The PDK used here is ASAP7 with modified .lib files: the timing, capacitance and power values were changed, while the .lef, .gds and wire RC files are unchanged. All results below are for the modified .lib, and differ from what the original PDK gives.

--- config.mk ---
export PLATFORM = asap7
export DESIGN_NAME = codma_task_queue
export DESIGN_NICKNAME = d
export VERILOG_FILES = /design/src/rtl/codma_task_queue.sv
export SDC_FILE = /design/constraint.sdc
export NUM_CORES = 1
export LEC_CHECK = 0
export BUFFER_PORTS_ARGS = -buffer_cell BUFx2_ASAP7_75t_R
export CAP_MARGIN = 20
export CORE_UTILIZATION = 30
export CORNER = TC
export DETAILED_ROUTE_END_ITERATION = 8
export PLACE_DENSITY = 0.5
export SYNTH_ARGS = -nofsm -noshare
export SYNTH_HDL_FRONTEND = slang
export SYNTH_SLANG_ARGS = --single-unit
export TC_NLDM_LIB_FILES = /design/modified/asap7sc7p5t_AO_RVT_TT_nldm_211120.lib /design/modified/asap7sc7p5t_INVBUF_RVT_TT_nldm_220122.lib /design/modified/asap7sc7p5t_OA_RVT_TT_nldm_211120.lib /design/modified/asap7sc7p5t_SIMPLE_RVT_TT_nldm_211120.lib /design/modified/asap7sc7p5t_SEQ_RVT_TT_nldm_220123.lib
--- constraint.sdc ---
# times in ps, capacitances in fF
create_clock -name clk_i -period 1570 [get_ports clk_i]
set_clock_uncertainty 20 [all_clocks]
set_input_delay 157 -clock clk_i [delete_from_list [all_inputs] [get_ports clk_i]]
set_output_delay 157 -clock clk_i [all_outputs]
set_load 5 [all_outputs]
--- src/rtl/codma_task_queue.sv ---
// codma_task_queue: buffers (task_ptr, status_ptr) pairs and launches them into
// the codma control interface one at a time (start, wait busy, wait completion).
// A launch that never sees busy within BUSY_TMO cycles is dropped with err_o.
// flush_i empties the queue and aborts an in-flight task through stop_o.
module codma_task_queue #(
  parameter int DEPTH    = 4,
  parameter int PTR_W    = 32,
  parameter int BUSY_TMO = 16
) (
  input  logic                       clk_i,
  input  logic                       reset_i,
  input  logic                       push_i,
  input  logic [PTR_W-1:0]           push_task_i,
  input  logic [PTR_W-1:0]           push_status_i,
  output logic                       push_ready_o,
  input  logic                       flush_i,
  output logic                       start_o,
  output logic                       stop_o,
  output logic [PTR_W-1:0]           task_pointer_o,
  output logic [PTR_W-1:0]           status_pointer_o,
  input  logic                       busy_i,
  input  logic                       irq_i,
  output logic [$clog2(DEPTH+1)-1:0] count_o,
  output logic                       done_o,
  output logic                       err_o,
  output logic                       overflow_o
);

  localparam int AW = $clog2(DEPTH);
  localparam int CW = $clog2(DEPTH + 1);
  localparam int TW = $clog2(BUSY_TMO + 1);

  typedef enum logic [2:0] {
    S_IDLE, S_LAUNCH, S_WAIT_BUSY, S_RUN, S_DONE, S_ABORT
  } state_e;

  state_e            state_q, state_d;
  logic [PTR_W-1:0]  task_mem   [DEPTH];
  logic [PTR_W-1:0]  status_mem [DEPTH];
  logic [AW-1:0]     wr_ptr_q, rd_ptr_q;
  logic [CW-1:0]     count_q, count_d;
  logic [TW-1:0]     tmo_cnt_q, tmo_cnt_d;
  logic              push_ready_q, start_q, stop_q, done_q, err_q, overflow_q;
  logic [PTR_W-1:0]  task_ptr_q, status_ptr_q;
  logic              push_acc, pop, timeout;

  // push_ready_q is registered, so a full queue never accepts in its pop cycle
  assign push_acc = push_i && push_ready_q && !flush_i;

  // Next-state logic; tmo_cnt counts cycles since the start_o cycle
  always_comb begin
    state_d   = state_q;
    tmo_cnt_d = tmo_cnt_q;
    pop       = 1'b0;
    timeout   = 1'b0;
    unique case (state_q)
      S_IDLE: begin
        tmo_cnt_d = '0;
        if (count_q != '0) state_d = S_LAUNCH;
      end
      S_LAUNCH: begin
        tmo_cnt_d = tmo_cnt_q + TW'(1);
        state_d   = S_WAIT_BUSY;
      end
      S_WAIT_BUSY: begin
        if (busy_i) begin
          state_d = S_RUN;
        end else if (tmo_cnt_q == TW'(BUSY_TMO - 1)) begin
          timeout = 1'b1;
          pop     = 1'b1;
          state_d = S_IDLE;
        end else begin
          tmo_cnt_d = tmo_cnt_q + TW'(1);
        end
      end
      // codma always drops busy on completion, so a busy fall counts as done
      S_RUN:   if (irq_i || !busy_i) state_d = S_DONE;
      S_DONE: begin
        pop     = 1'b1;
        state_d = S_IDLE;
      end
      S_ABORT: if (!busy_i) state_d = S_IDLE;
      default: state_d = S_IDLE;
    endcase
    // flush overrides everything; only an engaged codma needs stop_o
    if (flush_i) begin
      pop     = 1'b0;
      timeout = 1'b0;
      state_d = (state_q == S_WAIT_BUSY || state_q == S_RUN) ? S_ABORT : S_IDLE;
    end
  end

  // Occupancy: simultaneous push and pop leaves it unchanged
  always_comb begin
    count_d = count_q;
    if (flush_i)               count_d = '0;
    else if (push_acc && !pop) count_d = count_q + CW'(1);
    else if (!push_acc && pop) count_d = count_q - CW'(1);
  end

  // Queue storage, no reset so it maps onto RAM
  always_ff @(posedge clk_i) begin
    if (push_acc) begin
      task_mem[wr_ptr_q]   <= push_task_i;
      status_mem[wr_ptr_q] <= push_status_i;
    end
  end

  // State, pointers and registered outputs decoded from the next state
  always_ff @(posedge clk_i or posedge reset_i) begin
    if (reset_i) begin
      state_q      <= S_IDLE;
      wr_ptr_q     <= '0;
      rd_ptr_q     <= '0;
      count_q      <= '0;
      tmo_cnt_q    <= '0;
      push_ready_q <= 1'b1;
      start_q      <= 1'b0;
      stop_q       <= 1'b0;
      done_q       <= 1'b0;
      err_q        <= 1'b0;
      overflow_q   <= 1'b0;
      task_ptr_q   <= '0;
      status_ptr_q <= '0;
    end else begin
      state_q      <= state_d;
      count_q      <= count_d;
      tmo_cnt_q    <= tmo_cnt_d;
      push_ready_q <= (count_d != CW'(DEPTH));
      if (flush_i) begin
        wr_ptr_q <= '0;
        rd_ptr_q <= '0;
      end else begin
        if (push_acc) wr_ptr_q <= wr_ptr_q + AW'(1);
        if (pop)      rd_ptr_q <= rd_ptr_q + AW'(1);
      end
      start_q <= (state_d == S_LAUNCH);
      stop_q  <= (state_d == S_ABORT);
      done_q  <= (state_d == S_DONE);
      err_q   <= timeout;
      if (flush_i)                     overflow_q <= 1'b0;
      else if (push_i && !push_ready_q) overflow_q <= 1'b1;
      // head pointers latched on launch and held until the next launch
      if (state_q == S_IDLE && state_d == S_LAUNCH) begin
        task_ptr_q   <= task_mem[rd_ptr_q];
        status_ptr_q <= status_mem[rd_ptr_q];
      end
    end
  end

  assign push_ready_o     = push_ready_q;
  assign start_o          = start_q;
  assign stop_o           = stop_q;
  assign done_o           = done_q;
  assign err_o            = err_q;
  assign overflow_o       = overflow_q;
  assign count_o          = count_q;
  assign task_pointer_o   = task_ptr_q;
  assign status_pointer_o = status_ptr_q;

endmodule

--- asap7_excerpts/config.mk ---
# From asap7/config.mk (excerpt)
# A value set with ?= is a default, which the design's own settings replace.
export DONT_USE_CELLS          = *x1p*_ASAP7* *xp*_ASAP7*
export DONT_USE_CELLS          += SDF* ICG*
export IO_PLACER_H             ?= M4
export IO_PLACER_V             ?= M5
export MIN_ROUTING_LAYER       ?= M2
export MIN_CLK_ROUTING_LAYER   ?= M4
export MAX_ROUTING_LAYER       ?= M7
--- asap7_excerpts/tech.lef ---
# From asap7/lef/asap7_tech_1x_201209.lef (excerpt)
LAYER M1
  TYPE ROUTING ;
  DIRECTION VERTICAL ;
  PITCH 0.036 ;
  WIDTH 0.018 ;
END M1
LAYER M2
  TYPE ROUTING ;
  DIRECTION HORIZONTAL ;
  WIDTH 0.018 ;
  PITCH 0.045 0.036 ;
END M2
LAYER M3
  TYPE ROUTING ;
  DIRECTION VERTICAL ;
  PITCH 0.036 ;
  WIDTH 0.018 ;
END M3
LAYER M4
  TYPE ROUTING ;
  DIRECTION HORIZONTAL ;
  PITCH 0.048 ;
  WIDTH 0.024 ;
END M4
LAYER M5
  TYPE ROUTING ;
  DIRECTION VERTICAL ;
  PITCH 0.048 ;
  WIDTH 0.024 ;
END M5
LAYER M6
  TYPE ROUTING ;
  DIRECTION HORIZONTAL ;
  PITCH 0.064 ;
  WIDTH 0.032 ;
END M6
LAYER M7
  TYPE ROUTING ;
  DIRECTION VERTICAL ;
  PITCH 0.064 ;
  WIDTH 0.032 ;
  TYPE ROUTING ;
  DIRECTION VERTICAL ;
END M7
# From asap7/lef/asap7sc7p5t_28_R_1x_220121a.lef (excerpt)
SITE asap7sc7p5t
  CLASS CORE ;
  SIZE 0.054 BY 0.270 ;
END asap7sc7p5t
--- asap7_excerpts/setRC.tcl ---
# From asap7/setRC.tcl (excerpt)
# kohm/um and fF/um, for estimates until the routed wires are extracted.
set_layer_rc -layer M2 -resistance 4.62311E-02 -capacitance 1.84542E-01
set_layer_rc -layer M3 -resistance 3.63251E-02 -capacitance 1.53955E-01
set_layer_rc -layer M4 -resistance 2.03083E-02 -capacitance 1.89434E-01
set_layer_rc -layer M5 -resistance 1.93005E-02 -capacitance 1.71593E-01
set_layer_rc -layer M6 -resistance 1.18619E-02 -capacitance 1.76146E-01
set_layer_rc -layer M7 -resistance 1.25311E-02 -capacitance 1.47030E-01
set_wire_rc -signal -resistance 3.23151E-02 -capacitance 1.73323E-01
set_wire_rc -clock -resistance 5.13971E-02 -capacitance 1.44549E-01
--- asap7_excerpts/modified/cells.lib ---
/* Modified .lib (not the original ASAP7 values) */
/* An excerpt, not the whole library; the values are the modified ones that the flow read. Cells:
   for some kinds of gate, the type with the most total area after synthesis of run 1. It also
   covers part of the worst setup path after synthesis of run 1. Some of that path's arcs have their
   delay table, with only the index points near the path's slews and loads. Where several tables fit
   an arc's edges, the slowest sets its delay; tables that set no delay on this path are left out.
   Further tables are examples, with their first few index points only. All files have the units and
   conditions of the first. Everything else is left out. */
/* /design/modified/asap7sc7p5t_AO_RVT_TT_nldm_211120.lib (modified) */
library (asap7sc7p5t_AO_RVT_TT_nldm_211120) {
  delay_model : table_lookup;
  capacitive_load_unit (1,ff);
  leakage_power_unit : "1pW";
  time_unit : "1ps";
  voltage_unit : "1V";
  nom_voltage : 0.7;
  lu_table_template (delay_template_7x7_x1) {
    variable_1 : input_net_transition;
    variable_2 : total_output_net_capacitance;
  }
  power_lut_template (power_template_7x7_x1) {
    variable_1 : input_transition_time;
    variable_2 : total_output_net_capacitance;
  }
  cell (AO21x1_ASAP7_75t_R) {
    area : 0.08748;
    leakage_power () {
      value : 87.3598;
    }
    pin (Y) {
      direction : output;
      function : "(A1 * A2) + (B)";
      max_capacitance : 46.08;
      internal_power () {
        related_pin : "B";
        when : "(!A1 * !A2)";
        rise_power (power_template_7x7_x1) {
          index_1 ("5, 10, 20");
          index_2 ("0.72, 1.44, 2.88");
          values ( \
            "0.0929862, 0.0967159, 0.0997694", \
            "0.089159, 0.092678, 0.0958438", \
            "0.0854091, 0.0883749, 0.0923698" \
          );
        }
      }
    }
    pin (A1) {
      direction : input;
      capacitance : 0.533784;
      rise_capacitance : 0.533784;
      fall_capacitance : 0.52558;
    }
    pin (A2) {
      direction : input;
      capacitance : 0.547219;
      rise_capacitance : 0.547219;
      fall_capacitance : 0.546826;
    }
    pin (B) {
      direction : input;
      capacitance : 0.547908;
      rise_capacitance : 0.54193;
      fall_capacitance : 0.547908;
    }
  }
  cell (AOI21x1_ASAP7_75t_R) {
    area : 0.11664;
    pin (Y) {
      direction : output;
      function : "(!A1 * !B) + (!A2 * !B)";
      max_capacitance : 23.04;
      timing () {
        related_pin : "A2";
        timing_sense : negative_unate;
        timing_type : combinational;
        cell_rise (delay_template_7x7_x1) {
          index_1 ("20, 40, 80");
          index_2 ("0.72, 1.44");
          values ( \
            "13.4105, 16.3112", \
            "16.7926, 20.2883", \
            "21.5861, 25.9505" \
          );
        }
      }
    }
    pin (A1) {
      direction : input;
      capacitance : 1.06802;
      rise_capacitance : 1.05488;
      fall_capacitance : 1.06802;
    }
    pin (A2) {
      direction : input;
      capacitance : 0.924757;
      rise_capacitance : 0.924757;
      fall_capacitance : 0.923966;
    }
    pin (B) {
      direction : input;
      capacitance : 1.089;
      rise_capacitance : 1.089;
      fall_capacitance : 1.0871;
    }
  }
}
/* /design/modified/asap7sc7p5t_INVBUF_RVT_TT_nldm_220122.lib (modified) */
library (asap7sc7p5t_INVBUF_RVT_TT_nldm_211120) {
  lu_table_template (delay_template_7x7_x1) {
    variable_1 : input_net_transition;
    variable_2 : total_output_net_capacitance;
  }
  cell (BUFx2_ASAP7_75t_R) {
    area : 0.0729;
    leakage_power () {
      value : 85.9484;
    }
    pin (Y) {
      direction : output;
      function : "A";
      max_capacitance : 92.16;
    }
    pin (A) {
      direction : input;
      capacitance : 0.512908;
      rise_capacitance : 0.512908;
      fall_capacitance : 0.512861;
    }
  }
  cell (BUFx3_ASAP7_75t_R) {
    area : 0.08748;
    pin (Y) {
      direction : output;
      function : "A";
      max_capacitance : 92.16;
      timing () {
        related_pin : "A";
        timing_sense : positive_unate;
        timing_type : combinational;
        cell_rise (delay_template_7x7_x1) {
          index_1 ("5, 10");
          index_2 ("2.88, 5.76, 11.52");
          values ( \
            "30.8728, 38.2179, 51.9219", \
            "33.9354, 41.2759, 54.9955" \
          );
        }
      }
    }
    pin (A) {
      direction : input;
      capacitance : 0.604406;
      rise_capacitance : 0.604406;
      fall_capacitance : 0.604383;
    }
  }
  cell (INVx1_ASAP7_75t_R) {
    area : 0.04374;
    leakage_power () {
      value : 39.3923;
    }
    pin (Y) {
      direction : output;
      function : "!A";
      max_capacitance : 46.08;
      timing () {
        related_pin : "A";
        timing_sense : negative_unate;
        timing_type : combinational;
        cell_fall (delay_template_7x7_x1) {
          index_1 ("40, 80");
          index_2 ("0.72, 1.44, 2.88");
          values ( \
            "16.1882, 21.7436, 29.9915", \
            "21.1762, 28.9358, 40.4999" \
          );
        }
      }
    }
    pin (A) {
      direction : input;
      capacitance : 0.818305;
      rise_capacitance : 0.818305;
      fall_capacitance : 0.817934;
    }
  }
}
/* /design/modified/asap7sc7p5t_OA_RVT_TT_nldm_211120.lib (modified) */
library (asap7sc7p5t_OA_RVT_TT_nldm_211120) {
  lu_table_template (delay_template_7x7_x1) {
    variable_1 : input_net_transition;
    variable_2 : total_output_net_capacitance;
  }
  cell (OA211x2_ASAP7_75t_R) {
    area : 0.11664;
    leakage_power () {
      value : 85.5608;
    }
    pin (Y) {
      direction : output;
      function : "(A1 * B * C) + (A2 * B * C)";
      max_capacitance : 92.16;
    }
    pin (A1) {
      direction : input;
      capacitance : 0.629639;
      rise_capacitance : 0.623229;
      fall_capacitance : 0.629639;
    }
    pin (A2) {
      direction : input;
      capacitance : 0.666811;
      rise_capacitance : 0.66648;
      fall_capacitance : 0.666811;
    }
    pin (B) {
      direction : input;
      capacitance : 0.508017;
      rise_capacitance : 0.508017;
      fall_capacitance : 0.499938;
    }
    pin (C) {
      direction : input;
      capacitance : 0.521746;
      rise_capacitance : 0.521746;
      fall_capacitance : 0.510654;
    }
  }
  cell (OAI21x1_ASAP7_75t_R) {
    area : 0.11664;
    pin (Y) {
      direction : output;
      function : "(!A1 * !A2) + (!B)";
      max_capacitance : 46.08;
      timing () {
        related_pin : "B";
        timing_sense : negative_unate;
        timing_type : combinational;
        when : "(!A1 * A2)";
        cell_rise (delay_template_7x7_x1) {
          index_1 ("10, 20");
          index_2 ("0.72, 1.44, 2.88");
          values ( \
            "10.4155, 12.6388, 16.6334", \
            "13.7827, 16.8188, 21.767" \
          );
        }
      }
    }
    pin (A1) {
      direction : input;
      capacitance : 1.435;
      rise_capacitance : 1.435;
      fall_capacitance : 1.41519;
    }
    pin (A2) {
      direction : input;
      capacitance : 1.22872;
      rise_capacitance : 1.22872;
      fall_capacitance : 1.22862;
    }
    pin (B) {
      direction : input;
      capacitance : 1.61339;
      rise_capacitance : 1.61063;
      fall_capacitance : 1.61339;
    }
  }
}
/* /design/modified/asap7sc7p5t_SIMPLE_RVT_TT_nldm_211120.lib (modified) */
library (asap7sc7p5t_SIMPLE_RVT_TT_nldm_211120) {
  lu_table_template (delay_template_7x7_x1) {
    variable_1 : input_net_transition;
    variable_2 : total_output_net_capacitance;
  }
  power_lut_template (power_template_7x7_x1) {
    variable_1 : input_transition_time;
    variable_2 : total_output_net_capacitance;
  }
  cell (AND2x2_ASAP7_75t_R) {
    area : 0.08748;
    leakage_power () {
      value : 77.8887;
    }
    pin (Y) {
      direction : output;
      function : "(A * B)";
      max_capacitance : 92.16;
      timing () {
        related_pin : "B";
        timing_sense : positive_unate;
        timing_type : combinational;
        cell_fall (delay_template_7x7_x1) {
          index_1 ("10, 20, 40");
          index_2 ("1.44, 2.88");
          values ( \
            "24.0096, 27.619", \
            "28.2721, 31.8581", \
            "35.7658, 39.4763" \
          );
        }
      }
    }
    pin (A) {
      direction : input;
      capacitance : 0.526825;
      rise_capacitance : 0.526825;
      fall_capacitance : 0.512412;
    }
    pin (B) {
      direction : input;
      capacitance : 0.573691;
      rise_capacitance : 0.573367;
      fall_capacitance : 0.573691;
    }
  }
  cell (NAND2x1_ASAP7_75t_R) {
    area : 0.08748;
    leakage_power () {
      value : 50.1795;
    }
    pin (Y) {
      direction : output;
      function : "(!A) + (!B)";
      max_capacitance : 46.08;
      timing () {
        related_pin : "B";
        timing_sense : negative_unate;
        timing_type : combinational;
        cell_fall (delay_template_7x7_x1) {
          index_1 ("10, 20, 40");
          index_2 ("0.72, 1.44");
          values ( \
            "8.14373, 10.2745", \
            "10.2158, 13.1088", \
            "12.9037, 16.8992" \
          );
        }
      }
    }
    pin (A) {
      direction : input;
      capacitance : 1.29714;
      rise_capacitance : 1.29714;
      fall_capacitance : 1.2497;
    }
    pin (B) {
      direction : input;
      capacitance : 1.29733;
      rise_capacitance : 1.29538;
      fall_capacitance : 1.29733;
    }
  }
  cell (NOR2x1_ASAP7_75t_R) {
    area : 0.08748;
    leakage_power () {
      value : 52.5202;
    }
    pin (Y) {
      direction : output;
      function : "(!A * !B)";
      max_capacitance : 46.08;
      timing () {
        related_pin : "A";
        timing_sense : negative_unate;
        timing_type : combinational;
        cell_rise (delay_template_7x7_x1) {
          index_1 ("5, 10, 20");
          index_2 ("0.72, 1.44, 2.88");
          values ( \
            "12.5348, 16.324, 23.7889", \
            "14.5655, 18.3847, 25.8884", \
            "17.7898, 22.0395, 29.5834" \
          );
        }
      }
      internal_power () {
        related_pin : "B";
        rise_power (power_template_7x7_x1) {
          index_1 ("5, 10");
          index_2 ("0.72, 1.44, 2.88");
          values ( \
            "0.307909, 0.313944, 0.31828", \
            "0.298148, 0.307433, 0.310009" \
          );
        }
      }
    }
    pin (A) {
      direction : input;
      capacitance : 1.34182;
      rise_capacitance : 1.29142;
      fall_capacitance : 1.34182;
    }
    pin (B) {
      direction : input;
      capacitance : 1.36302;
      rise_capacitance : 1.36302;
      fall_capacitance : 1.35971;
    }
  }
  cell (OR3x1_ASAP7_75t_R) {
    area : 0.08748;
    leakage_power () {
      value : 51.369;
    }
    pin (Y) {
      direction : output;
      function : "(A) + (B) + (C)";
      max_capacitance : 46.08;
      timing () {
        related_pin : "A";
        timing_sense : positive_unate;
        timing_type : combinational;
        cell_rise (delay_template_7x7_x1) {
          index_1 ("5, 10");
          index_2 ("0.72, 1.44");
          values ( \
            "22.0858, 27.1659", \
            "24.8675, 29.9379" \
          );
        }
      }
    }
    pin (A) {
      direction : input;
      capacitance : 0.644745;
      rise_capacitance : 0.644745;
      fall_capacitance : 0.642459;
    }
    pin (B) {
      direction : input;
      capacitance : 0.602838;
      rise_capacitance : 0.5905;
      fall_capacitance : 0.602838;
    }
    pin (C) {
      direction : input;
      capacitance : 0.603149;
      rise_capacitance : 0.589661;
      fall_capacitance : 0.603149;
    }
  }
  cell (TIEHIx1_ASAP7_75t_R) {
    area : 0.04374;
    leakage_power () {
      value : 0.447185;
    }
    pin (H) {
      direction : output;
      function : "1";
    }
  }
  cell (XNOR2x2_ASAP7_75t_R) {
    area : 0.16038;
    leakage_power () {
      value : 115.903;
    }
    pin (Y) {
      direction : output;
      function : "(A * B) + (!A * !B)";
      max_capacitance : 92.16;
      timing () {
        related_pin : "A";
        timing_sense : positive_unate;
        timing_type : combinational;
        when : "B";
        cell_rise (delay_template_7x7_x1) {
          index_1 ("5, 10");
          index_2 ("1.44, 2.88");
          values ( \
            "39.3256, 45.9624", \
            "41.3991, 48.035" \
          );
        }
      }
    }
    pin (A) {
      direction : input;
      capacitance : 1.35199;
      rise_capacitance : 1.34607;
      fall_capacitance : 1.35199;
    }
    pin (B) {
      direction : input;
      capacitance : 1.30708;
      rise_capacitance : 1.30708;
      fall_capacitance : 1.16172;
    }
  }
}
/* /design/modified/asap7sc7p5t_SEQ_RVT_TT_nldm_220123.lib (modified) */
library (asap7sc7p5t_SEQ_RVT_TT_nldm_220123) {
  lu_table_template (delay_template_7x7) {
    variable_1 : input_net_transition;
    variable_2 : total_output_net_capacitance;
  }
  power_lut_template (passive_power_template_7x1) {
    variable_1 : input_transition_time;
  }
  cell (DFFHQNx1_ASAP7_75t_R) {
    area : 0.2916;
    leakage_power () {
      value : 165.411;
    }
    pin (QN) {
      direction : output;
      function : "IQN";
      max_capacitance : 46.08;
      timing () {
        related_pin : "CLK";
        timing_sense : non_unate;
        timing_type : rising_edge;
        cell_rise (delay_template_7x7) {
          index_1 ("5, 10, 20");
          index_2 ("0.72, 1.44, 2.88");
          values ( \
            "67.0464, 74.0147, 85.3637", \
            "69.5142, 76.4903, 87.8418", \
            "74.1735, 81.1516, 92.5018" \
          );
        }
      }
    }
    pin (CLK) {
      direction : input;
      capacitance : 0.659883;
      rise_capacitance : 0.659509;
      fall_capacitance : 0.659883;
      internal_power () {
        when : "(!D * !QN)";
        fall_power (passive_power_template_7x1) {
          index_1 ("5, 10");
          values ( \
            "0.797633, 0.792863" \
          );
        }
      }
    }
    pin (D) {
      direction : input;
      capacitance : 0.776763;
      rise_capacitance : 0.776763;
      fall_capacitance : 0.772431;
    }
    ff (IQN,IQNN) {
      clocked_on : "CLK";
      next_state : "!D";
    }
  }
}
(results with the modified .lib)
* Word-level counts from Yosys, hierarchy flattened
Memory sizes are Yosys's and may differ from the RTL's. A register that Yosys moved wholly into a read port is not among the register bits.
Cells that the tools add are included.
** Word-level totals
- Flip-flop bits (word level) :: 21
- Memory bits (writable) :: 256
- Input port bits :: 70
- Output and inout bits :: 73
- Word-level logic and storage cells :: 78
- Memories kept :: 2
** Cells by class
- Add/subtract/negate cells :: 5
- Equality and inequality tests :: 12
- Multiplexer cells :: 28
- Reductions and logical operators :: 20
** Memory list
- status_mem :: words 4, width 32, read ports 1, clocked after Yosys merged registers in 1, wr ports 1, line 39 : logic [PTR_W-1:0] status_mem [DEPTH];
- task_mem :: words 4, width 32, read ports 1, clocked after Yosys merged registers in 1, wr ports 1, line 38 : logic [PTR_W-1:0] task_mem [DEPTH];
** Operator list (number)
- $mux 3 :: 10
- $pmux 3 s5 :: 1
- $pmux 5 s3 :: 1
- $eq 3x3->1 const B :: 4
- $mux 5 :: 2
- $mux 1 :: 9
- $mux 2 :: 4
- $eq 3x1->1 const B :: 2
- $eq 3x2->1 const B :: 2
- $logic_and 1x1->1 :: 6
- $reduce_bool 2->1 :: 3
- $reduce_bool 3->1 :: 2
- $add 5x1->5 const B :: 1
- $eq 5x4->1 const B :: 1
- $logic_not 1->1 :: 5
- $add 2x1->2 const B :: 2
- $ne 2x2->1 const B :: 2
- $add 3x1->3 const B :: 1
- $logic_not 3->1 :: 1
- $ne 3x3->1 const B :: 1
- $reduce_and 3->1 :: 1
- $sub 3x1->3 const B :: 1
- $logic_or 1x1->1 :: 2
- $pmux 1 s2 :: 1

* Longest topological paths before layout
Gate-level depths: netlist of run 1.
- Word-level depth :: 10
- Gate-level depth with buffers :: 10
- Gate-level depth less buffers :: 6

* Least setup slack after synthesis of run 1
OpenSTA, ideal clock, no wires.
- Path type :: input to register
- Start :: in flush_i
- End :: reg status_ptr_q[0], in the netlist status_pointer_o[0], read port of status_mem
- Arrival time :: 517.4 ps
- Path slack :: 992.8 ps
- Stages on the path :: 10
- Buffers on the path :: 4
- Path through :: BUFx3 INVx1 BUFx3 AND2x2 OAI21x1 AND4x1 NAND2x1 BUFx3 BUFx3 AOI21x1
** Between the ends
- Word-level cells in the longest chain between the ends :: 3
** RTL lines
- start, declared :: line 16 : input logic flush_i,
- $mux 3 :: line 86 : if (flush_i) begin
- $eq 3x1->1 :: line 144 : if (state_q == S_IDLE && state_d == S_LAUNCH) begin
- $logic_and 1x1->1 :: line 144
- end, declared :: line 44 : logic [PTR_W-1:0] task_ptr_q, status_ptr_q;
No other way between the ends.
A chain may end at the register's enable or synchronous reset.

* The excerpt's cells in the synthesized netlist of run 1
** Instances and area
- DFFHQNx1 :: number 256, area of all instances 74.650 um^2
- AO21x1 :: number 333, area of all instances 29.131 um^2
- NOR2x1 :: number 260, area of all instances 22.745 um^2
- INVx1 :: number 219, area of all instances 9.579 um^2
- OA211x2 :: number 67, area of all instances 7.815 um^2
- AOI21x1 :: number 64, area of all instances 7.465 um^2
- AND2x2 :: number 75, area of all instances 6.561 um^2
- NAND2x1 :: number 71, area of all instances 6.211 um^2
- BUFx2 :: number 80, area of all instances 5.832 um^2
- BUFx3 :: number 46, area of all instances 4.024 um^2
- XNOR2x2 :: number 5, area of all instances 0.802 um^2
- OR3x1 :: number 5, area of all instances 0.437 um^2
- OAI21x1 :: number 3, area of all instances 0.350 um^2
- TIEHIx1 :: number 1, area of all instances 0.044 um^2
- types not in the excerpt (15) :: number 248, area of all instances 48.172 um^2
- all cells :: number 1733, area of all instances 223.818 um^2

* Worst setup path after synthesis of run 1, arc by arc
OpenSTA, ideal clock, no wires.
** Launch
- Path type :: input to register
- Arrival at the input port :: 157.0 ps
** Arc by arc
- BUFx3 :: pins A to Y, edge in and out rise to rise, input transition 0.0 ps, load 6.67 fF, arc delay 37.3 ps, arrival at the output 194.3 ps
- INVx1 :: pins A to Y, edge in and out rise to fall, input transition 41.1 ps, load 2.49 fF, arc delay 28.0 ps, arrival at the output 222.4 ps
- BUFx3 :: pins A to Y, edge in and out fall to fall, input transition 31.5 ps, load 5.52 fF, arc delay 54.5 ps, arrival at the output 276.9 ps
- AND2x2 :: pins B to Y, edge in and out fall to fall, input transition 30.4 ps, load 1.61 fF, arc delay 32.6 ps, arrival at the output 309.5 ps
- OAI21x1 :: pins B to Y, edge in and out fall to rise, input transition 13.4 ps, load 1.91 fF, arc delay 15.5 ps, arrival at the output 325.0 ps
- AND4x1 :: pins D to Y, edge in and out rise to rise, input transition 34.9 ps, load 1.90 fF, arc delay 46.9 ps, arrival at the output 371.9 ps
- NAND2x1 :: pins B to Y, edge in and out rise to fall, input transition 29.3 ps, load 1.12 fF, arc delay 13.3 ps, arrival at the output 385.2 ps
- BUFx3 :: pins A to Y, edge in and out fall to fall, input transition 15.4 ps, load 7.54 fF, arc delay 49.3 ps, arrival at the output 434.5 ps
- BUFx3 :: pins A to Y, edge in and out fall to fall, input transition 37.2 ps, load 9.24 fF, arc delay 65.3 ps, arrival at the output 499.8 ps
- AOI21x1 :: pins A2 to Y, edge in and out fall to rise, input transition 44.4 ps, load 0.78 fF, arc delay 17.6 ps, arrival at the output 517.4 ps
** End of the path
- Arrival time :: 517.4 ps
- Required time :: 1510.2 ps
- Path slack :: 992.8 ps

(results with the modified .lib)
==> results of run 1 <==
## area by class of cell
type / instances / area (um2) / area share [%]
multi-input cells: 1045 / 97.3 / 38.5
well taps: 251 / 7.32 / 2.89
repair buffers: 234 / 18.1 / 7.14
clock buffers: 35 / 9.32 / 3.68
flip-flops and latches: 341 / 107 / 42.3
tie cells: 85 / 3.72 / 1.47
clock inverters: 9 / 0.671 / 0.265
inverters: 219 / 9.65 / 3.82
## state kept, by name (all words and copies together), names as in the netlist
signal            flops
wr_ptr_q              2
push_ready_o          1
rd_ptr_q              2
task_pointer_o       32
count_o               3
status_mem          128
status_pointer_o     32
tmo_cnt_q             5
task_mem            128
start_o               1
done_o                1
stop_o                1
state_q               3
overflow_o            1
err_o                 1
## worst paths after layout
| check | from | to | slack, ps | cells past startpoint |
|---|---|---|---|---|
| worst max-delay path | rd_ptr_q[0] | status_pointer_o[27] | 794 | 8 |
| worst min-delay path | reset_i | start_o | 11 | 3 |
| worst max register to register | rd_ptr_q[0] | status_pointer_o[27] | 794 | 8 |
| worst min register to register | status_pointer_o[26] | status_pointer_o[26] | 59 | 1 |
| max in group asynchronous | reset_i | task_pointer_o[10] | 1197 | 5 |
| min in group clk_i | irq_i | done_o | 13 | 4 |
## cells in the final DEF, fill, tap and decap left out, drive strengths merged, types with 64 or more instances in the layout
cell type,count
AND2,75
AND3,75
AO21,333
AOI21,64
BUF,269
DFFASRHQN,85
DFFHQN,256
INV,228
NAND2,71
NOR2,260
OA21,69
OA211,67
TIEHI,85
## power breakdown
group	internal, uW	total [uW]	switching (uW)
clock	162	281	119
sequential	573	658	85.2
combinational	271	506	235
total	1010	1440	439
## metal layers
metal | vias to the layer above | routed length, um | GRT usage, %
M7 | - | 0 | 0
M6 | 0 | 0 | 0
M5 | 2 | 148 | 1.51
M4 | 118 | 263 | 1.17
M3 | 507 | 2230 | 13.2
M2 | 8139 | 2160 | 16.4
M1 | 5932 | - | -
## timing repair
action,CTS,global route
setup endpoints to repair,0,0
endpoints found under the hold margin,282,0
hold buffers,68,0
## worst reg2reg max path, stage by stage (launching register included)
cell and delay (ps):
DFFASRHQNx1_ASAP7_75t_R 106, BUFx3_ASAP7_75t_R 128, BUFx6f_ASAP7_75t_R 139, BUFx3_ASAP7_75t_R 174, OA211x2_ASAP7_75t_R 92, INVx1_ASAP7_75t_R 14, OA21x2_ASAP7_75t_R 26, AND3x1_ASAP7_75t_R 25
AOI21x1_ASAP7_75t_R 15
## cells by family after synthesis
group | synth area share (%)
AOI/OAI and AO/OA | 23.5
xor gates and xnor gates | 0.436
DFF | 47.7
other | 0.0195
and+or+nand+nor | 19.5
buffers and inverters | 8.75
## per-stage QoR
| stage | worst slack, ps | instance area, um2 |
|---|---|---|
| 6_report | 794 | 253 |
| 5_1_grt | 764 | 253 |
| 4_1_cts | 791 | 253 |
| 3_5_place_dp | 709 | 238 |
| 3_3_place_gp | 717 | 238 |
| 2_1_floorplan | 789 | 227 |
==> impl.org, run 1 <==
** Place
- Port-buffer cells :: 142
- Routability cong. :: 0.523
- Placed wire-length estimate :: 2.94 mm
- In this run, placement finished with an instance count of 2,107.

** Die
- The die is 29.3 um wide.
- The core region is 736 um2.
- Number of placement rows :: 100
- The die is 29.3 um tall.
- The floorplan step defined a die boundary enclosing 859 um2.
- For this configuration, the core starts out at a cell density of 30.4%.
- During I/O placement, the number of pins put on the boundary was 143.

** Synth
- Cell count after synthesis :: 1,733
- By count the netlist is led by AO21x1_ASAP7_75t_R (333), NOR2x1_ASAP7_75t_R (260), DFFHQNx1_ASAP7_75t_R (256).
- Counting flops with an async set or reset pin after synthesis yields a share of 24.9%.
- Cell types with the largest area share after synthesis :: DFFHQNx1_ASAP7_75t_R (33%), DFFASRHQNx1_ASAP7_75t_R (14%), AO21x1_ASAP7_75t_R (13%)
- Syn Std Cell Area :: 224 um2
- Library cell with the highest instance count after synthesis :: AO21x1_ASAP7_75t_R
- Library cells used by synthesis :: 29
- For this run, the register share of the synthesized area comes to 47.7%.
- A synthesized cell averages 0.129 um2.
- Count of yosys warnings during synthesis :: 1
- Counting flops and latches in the post-synthesis netlist gives 341.
- Summed over all instances, the cell type with the most area after synthesis is DFFHQNx1_ASAP7_75t_R.
- Proportion of netlist area held by the largest area contributor :: 33.4%
- In the synthesized netlist the dominant register cell turns out to be DFFHQNx1_ASAP7_75t_R.

** Route
- Number of DRC violations after detailed-routing iteration 0 :: 305
- The routed layout has 14.7k vias.
- Post-Route WL :: 4.80 mm
- After detailed routing, the number of remaining DRC violations is 0.
- The detail route stage leaves a number of antenna-violating nets equal to 0.
- DRT Pass-1 Iters :: 2
- Using the TritonRoute via totals, the vias-per-cell ratio works out to 6.62.
- Avg WL per Cell :: 2.16 um

** Critical path
- The kind of cell with the highest combined delay along the critical path is buffers and inverters.
- Max stage delay on crit path :: 156 ps
- Of all nets on the critical path, the largest fanout is 64.
- The largest individual stage delay along the critical path comes from the cell BUFx3_ASAP7_75t_R.
- Cell repeated most along the worst path :: BUFx3_ASAP7_75t_R
- Crit path cell chain :: BUFx3 -> BUFx6f -> BUFx3 -> OA211x2 -> INVx1 -> OA21x2 -> AND3x1 -> AOI21x1
- For the worst setup path, the data arrival time is 893 ps.
- The worst setup path is captured at a register.
- Worst Setup Start Kind :: register
- Total buffers and inverters traversed by the critical path :: 4
- The critical path is of the reg2reg type.
- STA puts the critical path data required time at 1687 ps.

** STA
- Setup total negative slack on the finished layout was measured at 0 ps.
- The routed design could run at a clock period as short as 776 ps.
- At the pin with the least slew margin, the transition time is 265 ps.
- Worst Hold Margin :: 11.2 ps
- In the finished design, the share of the clock period the worst path needs comes to 49.4%.
- Final setup violation count :: 0
- Setup repair after global routing left no endpoint under its margin.
- Max Clk Rate :: 1.29 GHz
- Headroom to the max-slew limit came out at 17.2%.
- The hold violation total from the final report was 0.
- Count of pins over their slew limit :: 0

** Power and ir drop
- Ratio of total power to cell area :: 5710 nW/um2
- IR analysis of the VDD net gives a maximum drop of 0.00169 V.
- Leakage :: 0.128 uW
- Design Power :: 1440 uW

** Final layout
- Relative to the synthesized area, the layout overhead comes to 13.0%.
- The filler cells instantiated in the layout total 3,540.
- For this run, the share of the core covered by cells in the final layout is 34.4%.
- Antenna diode instance count :: 0
- Final Instance Count excl. Fillers :: 2,219
- Final Net Count :: 2,020
- In the final layout, the share of cells above drive strength 1 is 25.4%.

** Global routing
- In the global route stage, overall resource usage came out at 6.61%.
- The via count of the first global-routing pass is 14.0k.
- Remaining Overflow, GRT :: 0
- Entering global routing, the biggest net connects 65 pins.
- The first global-routing pass estimated 7.43 mm of wire.

** Clocking
- Post-CTS Resized :: 0
- TritonCTS clock tree :: done
- Post-CTS setup repair buffer count :: 0
- The clock reaches the later pin of the worst-skew pair after 178 ps.
- Buffers from clock root to sink, at most :: 3
- Depth of the CTS H-tree :: 1
- Clock tree synthesis selected as its root buffer the cell BUFx8_ASAP7_75t_R.
- Clock tree sinks :: 341
- Clock buffer count from CTS :: 24
- Clock edge transition at the registers on the reported setup and hold paths :: 31 ps

** Min path
- The worst hold path belongs to the class in2async.

** Flow run
- Max-cap violations in this run came to 0.

** Status
- Result of the run :: complete, no violations
Power figures use the tool's default switching activity.
==> run 2: changes to the inputs <==
Settings changed: ABC_AREA set to 1.
Clock period 1570 ps to 770 ps, I/O delays scaled along.
(results with the modified .lib)
==> run 2 against run 1 <==
Against the previous run:
- sequential cell count did not move
- die area fell by 0.59%
- maximum frequency is 28% higher
- utilization up 2.1 points
- critical path depth up 1
- worst setup slack worse by 630 ps
- clock power rose by 110%
- synthesized cell count fell by 6.5%
- register-to-register slack got worse by 630 ps
- wire length is 4.5% higher
- area after synthesis down 0.63%
- sequential share of layout area fell by 2.3 points
- largest cell class unchanged
- largest power group unchanged
==> impl.org, run 2 <==
** Critical path
- Among all stages on the critical path, the largest delay is contributed by DFFASRHQNx1_ASAP7_75t_R.
- Max stage delay on crit path :: 114 ps
- The worst register-to-register path begins at state_q[2].
- At the worst endpoint, the arrival time is 728 ps.
- Worst setup path class :: reg2reg
- Among cell families on the critical path, the largest total delay comes from buffers and inverters.
- Required time of the critical path :: 893 ps
- Of all nets on the critical path, the largest fanout is 39.
- STA classifies the critical path endpoint as a register.
- Crit path cell chain :: INVx1 -> NOR2x1 -> AND3x1 -> OA21x2 -> NOR2x1 -> BUFx6f -> BUFx3 -> AOI21x1 -> AOI21x1
- In this run the worst setup path begins at state_q[2].
- Total buffers and inverters traversed by the critical path :: 3
- Worst Setup Start Kind :: register

** Power and ir drop
- Combinational cells account for 32.1% of the total power.
- Cell internal power was estimated by the tool at 2010 uW.
- Switching fraction of total power :: 28.9%
- Share of power burned in registers :: 46.8%
- In this run the static leakage power is 0.145 uW.
- VDD IR-drop max :: 0.00390 V
- Net Switching :: 821 uW
- Ratio of total power to cell area :: 10,600 nW/um2
- Clock group share of total power :: 21.2%

** Die
- Count of boundary I/O pins :: 143
- Initial core utilization :: 30.3%
- In this run the standard cell core region covers 733 um2.
- Number of placement rows :: 100
- From left edge to right edge, the die measures 29.2 um.
- Die outline area :: 854 um2
- Overall die height :: 29.2 um

** Synth
- Mapped Avg Cell Area :: 0.137 um2
- Seq cells post-synth :: 341
- In this run, distinct cell masters in the synthesized netlist total 29.
- The top cell type by area accounts for 33.6% of the synthesized area.
- In the post-synthesis netlist, the cell with the most instances is AO21x1_ASAP7_75t_R.
- Post-synth top cells :: AO21x1_ASAP7_75t_R (400), DFFHQNx1_ASAP7_75t_R (256), NAND2x1_ASAP7_75t_R (143), NOR2x1_ASAP7_75t_R (143), AOI21x1_ASAP7_75t_R (138)
- After synthesis, flip-flops and latches occupy 48.0% of the total area.
- For this run, asynchronously set or reset flops after synthesis account for 24.9%.
- Synthesis produced 1,620 cells.
- Library cell occupying the most area in the post-synthesis netlist :: DFFHQNx1_ASAP7_75t_R
- For this run, the number of Yosys warnings is 1.
- By area the synthesized netlist is led by DFFHQNx1_ASAP7_75t_R (34%), AO21x1_ASAP7_75t_R (16%), DFFASRHQNx1_ASAP7_75t_R (14%).
- Summing every instance area after synthesis gives 222 um2.
- Predominant post-synthesis flop cell :: DFFHQNx1_ASAP7_75t_R

** Final layout
- The library cell used most frequently in the layout, excluding fill and tap cells, is BUFx2_ASAP7_75t_R.
- Syn-to-layout area delta :: 20.2%
- Fill cells :: 3,591
- The multi-input combinational cells in the finished layout cover a total of 99.2 um2.
- 0 antenna diodes ended up in the layout.
- Share of layout cells above drive strength 1 :: 34.2%
- The final layout contains 2,128 nets.
- Final Instance Count excl. Fillers :: 2,327
- Final core area utilization :: 36.5%
- Top flop regs :: status_mem x128, task_mem x128
- Leading cell types in the layout, fill and taps excluded :: BUFx2_ASAP7_75t_R (427), AO21x1_ASAP7_75t_R (400), DFFHQNx1_ASAP7_75t_R (256)
- Register Area :: 107 um2

** STA
- Max Clk Rate :: 1.65 GHz
- Setup repair after global routing left no endpoint under its margin.
- Worst Max-Slew Pin Slew :: 259 ps
- Worst Hold Margin :: 7.26 ps
- Final Hold Fails :: 0
- Summed over all failing endpoints, the final setup total negative slack is 0 ps.
- The worst pin sits at a relative slew slack of 18.9%.
- Final Critical Period :: 605 ps
- Setup violations remaining at the end of the flow were counted as 0.
- Count of pins over their slew limit :: 0
- Portion of the clock cycle consumed by the worst path in the final layout :: 78.6%

** Route
- Number of DRC violations after detailed-routing iteration 0 :: 193
- Post-Route WL :: 5.02 mm
- After detailed routing, the number of vias per cell comes to 6.61.
- DR DRC count :: 0
- The routed layout has 15.4k vias.
- DRT Pass-1 Iters :: 3
- The detail route stage leaves a number of antenna-violating nets equal to 0.
- Avg WL per Cell :: 2.16 um

** Min path
- Hold Path Class :: in2reg
- Worst hold path startpoint :: push_status_i[6]

** Place
- Buffers placed on the I/O ports in this run total 142.
- Placed wire-length estimate :: 2.97 mm
- Routability cong. :: 0.518
- The number of placed instances, taps included, is 1,998.

** Clocking
- CTS built an H-tree with a depth of 1.
- TritonCTS built the clock tree.
- Clock edge transition at the registers on the reported setup and hold paths :: 33 ps
- Cell chosen for the clock root :: BUFx8_ASAP7_75t_R
- Clock buffer count from CTS :: 24
- The later pin in the worst-skew pair is clocked with a latency of 179 ps.
- Clock tree sinks :: 341
- Buffers from clock root to sink, at most :: 3

** Global routing
- Via count of the first global-routing pass :: 14.7k
- Pin count of the biggest net entering global routing :: 129
- Global routing finished with a remaining overflow of 0.
- Wire length of the first global-routing pass :: 7.81 mm
- Overall fraction of global-route tracks in use :: 6.98%

** Status
- The run finished with clean final reports.

** Flow run
- Across the run, the number of max-cap violations was 0.
## run 2: cell count changes after synthesis, sizes merged, moves of 62 or more
| cell | delta |
|---|---|
| AOI21 | +74 |
| AO21 | +67 |
| OA211 | -66 |
| NAND2 | +72 |
| NOR2 | -117 |
| OA21 | +62 |
| INV | -121 |
| AND3 | -62 |
## run 2: stage by stage
stage / setup slack (ps) / instance area [um2] / power (uW)
after floorplan: 69.3 / 226 / 2080
after global placement: 183 / 236 / 2190
after detailed placement: 176 / 236 / 2200
after CTS: 168 / 267 / 2850
after global routing: 150 / 267 / 2920
final: 165 / 267 / 2840
## run 2: area by class of cell
class                      count  area share (%)
clock buffer                  38            3.80
clock inverter                 6           0.251
inverter                      98            1.67
multi-input combinational   1055            37.1
sequential                   341            40.0
tap                          251            2.74
tie                           85            1.39
timing repair buffer         453            13.1
## run 2: worst paths after layout
check / end / slack, ps / cells after the start
max in group asynchronous: push_ready_o / 573 / 6
max reg2reg: task_pointer_o[7] / 165 / 9
min in group asynchronous: done_o / 30 / 6
max: task_pointer_o[7] / 165 / 9
min: status_mem[2][6] / 7 / 5
min reg2reg: tmo_cnt_q[1] / 60 / 1
## run 2: timing repair
item | in CTS | in global routing
hold buffers | 285 | 0
hold endpoints to repair | 309 | 0
setup buffers | 0 | 0
## run 2: kinds of logic (layout without fill, tap and decap cells)
kind of cell / count (synthesis) / count (layout) / synth area share, %
AOI/OAI and AO/OA: 676 / 676 / 29.5
and+or+nand+nor: 377 / 377 / 15.0
DFF: 341 / 341 / 48.0
buffers and inverters: 223 / 595 / 7.34
xor gates and xnor gates: 2 / 2 / 0.144
other: 1 / 85 / 0.0197
## run 2: routing by layer
layer  vias to the layer above  routed length (um)  track usage [%]  part of all wire [%]
M7                           -                   0                0                     0
M6                           0                   0                0                     0
M5                           0                 136             1.25                   2.7
M4                         110                 260             1.29                   5.2
M3                         537                2430             14.4                    48
M2                        8595                2200             17.0                    44
M1                        6146                   -                -                     -
## run 2: worst register-to-register path, stage delays in order, from the launching register on
cell and delay, ps:
DFFASRHQNx1_ASAP7_75t_R 114, INVx1_ASAP7_75t_R 43, NOR2x1_ASAP7_75t_R 30, AND3x1_ASAP7_75t_R 30
OA21x2_ASAP7_75t_R 38, NOR2x1_ASAP7_75t_R 29, BUFx6f_ASAP7_75t_R 87, BUFx3_ASAP7_75t_R 131
AOI21x1_ASAP7_75t_R 32, AOI21x1_ASAP7_75t_R 17
## run 2: power groups by stage
stage	registers [uW]	logic (uW)	clock network [uW]
after floorplan	1350	730	0
after global placement	1360	833	0
after detailed placement	1360	839	0
after CTS	1330	916	608
after global routing	1340	955	625
final	1330	909	600
==> run 3: changes to the inputs <==
Settings changed: ABC_AREA 1 to 0.
Clock period 770 ps to 580 ps, I/O delays scaled along.
(results with the modified .lib)
==> run 3 against run 2 <==
Against the previous run:
- the run now ends with slew limit unresolved
- non-clock buffer count rose by 63
- combinational power rose by 64%
- count of clock-buffer cells in the layout down 1
- critical path depth fell by 2
- clock power grew 28%
- sequential share of layout area is 1.4 points lower
- hold slack gained 5.5 ps
- die area increased by 0.59%
- via count is 3.9% higher
- largest power group unchanged
==> impl.org, run 3 (synthesized netlist as in run 1, its figures left out) <==
** Status
- Result of the run :: complete, but fails checks
- Violations in the final reports :: slew limit

** Clocking
- TritonCTS built the clock tree.
- Cell chosen for the clock root :: BUFx8_ASAP7_75t_R
- Clock tree sinks :: 341
- Depth of the CTS H-tree :: 1
- Buffers from clock root to sink, at most :: 3
- Insertion delay to the later sink of the worst-skew pair :: 176 ps
- Clock buffer count from CTS :: 24
- Clock-pin slew was measured on the worst setup and hold paths at 31 ps.

** Global routing
- Via count of the first global-routing pass :: 15.7k
- Wire length of the first global-routing pass :: 7.99 mm
- Entering global routing, the biggest net connects 99 pins.
- Overall fraction of global-route tracks in use :: 7.07%
- After global routing the overflow that remains totals 0.

** Route
- Total number of vias :: 16.0k
- Post-Route WL :: 5.09 mm
- The pre-antenna-repair detailed-routing pass consisted of 3 iterations.
- Number of DRC violations after detailed-routing iteration 0 :: 322
- M4 wire length :: 292 um
- In the routed design, unresolved DRC markers number 0.
- Dividing the detail-routed wire length by the instance count gives 2.03 um.
- M2 layer wirelength in the final routing :: 2.14 mm
- The routed design uses 2.51 mm of M3 wire.
- Dividing the detail-routed via count by the number of cells gives 6.39.
- The detail route stage leaves a number of antenna-violating nets equal to 0.

** Power and ir drop
- Design Power :: 4040 uW
- Summed over all cells, the static leakage comes to 0.147 uW.
- Ratio of total power to cell area :: 14,600 nW/um2
- Across the VDD grid, the largest voltage drop is 0.00422 V.

** Place
- The wire-length estimate of the detail-placed layout is 3.04 mm.
- Port-buffer cells :: 142
- At the end of routability-driven placement, the weighted congestion stood at 0.532.

** Critical path
- Of all nets on the critical path, the largest fanout is 98.
- Following the worst setup path forward leads to its endpoint at task_pointer_o[28].
- Crit path cell chain :: BUFx24 -> NAND2x1 -> OA211x2 -> INVx1 -> OA21x2 -> AND3x1 -> AOI21x1
- Tracing the worst setup path back leads to its startpoint at rd_ptr_q[0].
- Max stage delay on crit path :: 136 ps
- Endpoint of the lowest-slack register-to-register path :: task_pointer_o[28]
- The slowest stage of the critical path belongs to the cell DFFASRHQNx1_ASAP7_75t_R.
- The setup check on the worst reg-to-reg path leaves a slack of 9 ps.
- Data on the critical path arrives at its endpoint at 691 ps.
- Kind of end point of the critical path :: register
- Worst setup path class :: reg2reg
- In this run the critical register-to-register path is launched from rd_ptr_q[0].
- Logic depth of the worst register-to-register path :: 7
- STA puts the critical path data required time at 700 ps.
- Worst Setup Start Kind :: register

** Min path
- Hold Path Class :: in2reg

** STA
- Unrepaired setup endpoints after global routing :: no
- The number of pins with negative max-slew slack in the final report is 9.
- Final Critical Period :: 571 ps
- Worst relative slew slack :: -1.76%
- Setup violations remaining at the end of the flow were counted as 0.
- The hold violation total from the final report came to 0.
- At the pin with the least slew margin, the transition time is 326 ps.
- After routing, the total negative slack on setup checks comes to 0 ps.
- Max Clk Rate :: 1.75 GHz
- The worst path uses 98.5% of the clock period.

** Final layout
- Antenna diode instance count :: 0
- The area growth from synthesis to layout is 23.8%.
- Leaving out fill and tap cells, the most frequent cell in the layout is BUFx2_ASAP7_75t_R.
- Leading cell types in the layout, fill and taps excluded :: BUFx2_ASAP7_75t_R (482), AO21x1_ASAP7_75t_R (332), NOR2x1_ASAP7_75t_R (260)
- Share of layout cells above drive strength 1 :: 34.7%
- The net count of the finished layout is 2,302.
- Top flop regs :: status_mem x128, task_mem x128

** Die
- Initial core utilization :: 30.4%
- 143 I/O pins were placed.
- Die outline area :: 859 um2
- Number of placement rows :: 100
- From left edge to right edge, the die measures 29.3 um.
- The die is 29.3 um tall.
- Core area :: 736 um2

** Flow run
- Number of max-capacitance violations reported :: 0
## run 3: cell types whose count changed in the layout (fill, tap and decap cells not counted), moves of 6 or more
cell                 delta
INVx1_ASAP7_75t_R     +125
AND3x1_ASAP7_75t_R     +63
OA21x2_ASAP7_75t_R     -62
NAND2x1_ASAP7_75t_R    -72
AO21x1_ASAP7_75t_R     -68
NOR2x1_ASAP7_75t_R    +117
BUFx2_ASAP7_75t_R      +55
OA211x2_ASAP7_75t_R    +66
AOI21x1_ASAP7_75t_R    -74
BUFx24_ASAP7_75t_R      +6
## run 3: through the flow
| step | hold WS [ps] | cells | area, um2 | setup WS (ps) | utilization (%) |
|---|---|---|---|---|---|
| after floorplan | 42.5 | 1817 | 228 | 48.3 | - |
| after global placement | 61.3 | 2114 | 242 | 42.7 | 32.8 |
| after detailed placement | 61.0 | 2114 | 242 | 36.6 | 32.8 |
| after CTS | 5.27 | 2499 | 277 | 15.4 | 37.6 |
| after global routing | 3.85 | 2501 | 277 | 7.19 | 37.6 |
| final | 12.8 | 2501 | 277 | 8.50 | 37.6 |
## run 3: layer usage
metal	vias to the layer above	GRT usage, %	part of all wire, %
M7	-	0	0
M1	6495	-	-
M4	146	1.37	5.7
M6	0	0	0
M3	539	15.2	49
M2	8811	16.3	42
M5	2	1.37	2.8
## run 3: power breakdown
| part | total (uW) | internal (uW) | switching, uW | leakage (uW) |
|---|---|---|---|---|
| Combinational | 1490 | 823 | 672 | 0.0837 |
| Sequential | 1780 | 1550 | 230 | 0.0531 |
| Clock | 765 | 447 | 318 | 0.00979 |
## run 3: timing repair
action                                 in CTS  in global routing
setup endpoints to repair                   0                 23
setup buffers                               0                  2
hold buffers                              341                  0
endpoints found under the hold margin     319                  0
## run 3: how the worst min path moves through the flow
stage	start	end	slack, ps	depth (start not counted)
2_1_floorplan	push_status_i[24]	status_mem[0][24]	42	1
3_3_place_gp	task_pointer_o[21]	task_pointer_o[21]	61	1
6_report	push_i	wr_ptr_q[0]	13	6
3_5_place_dp	task_pointer_o[14]	task_pointer_o[14]	61	1
5_1_grt	push_i	wr_ptr_q[0]	4	6
4_1_cts	push_i	wr_ptr_q[0]	5	6
## run 3: final cells by class
class | instances | area, um2
fill | 3761 | 459
sequential | 341 | 107
multi-input combinational | 1045 | 97.3
timing repair buffer | 516 | 41.9
inverter | 219 | 9.65
clock buffer | 37 | 9.54
tap | 251 | 7.32
tie | 85 | 3.72
clock inverter | 7 | 0.729
## run 3: worst max-delay path: cells and delay by family, from the launching register on
kind | cells | cell delay [ps]
AOI/OAI and AO/OA | 3 | 89
buffers and inverters | 2 | 113
and+or+nand+nor | 2 | 79
DFF | 1 | 136
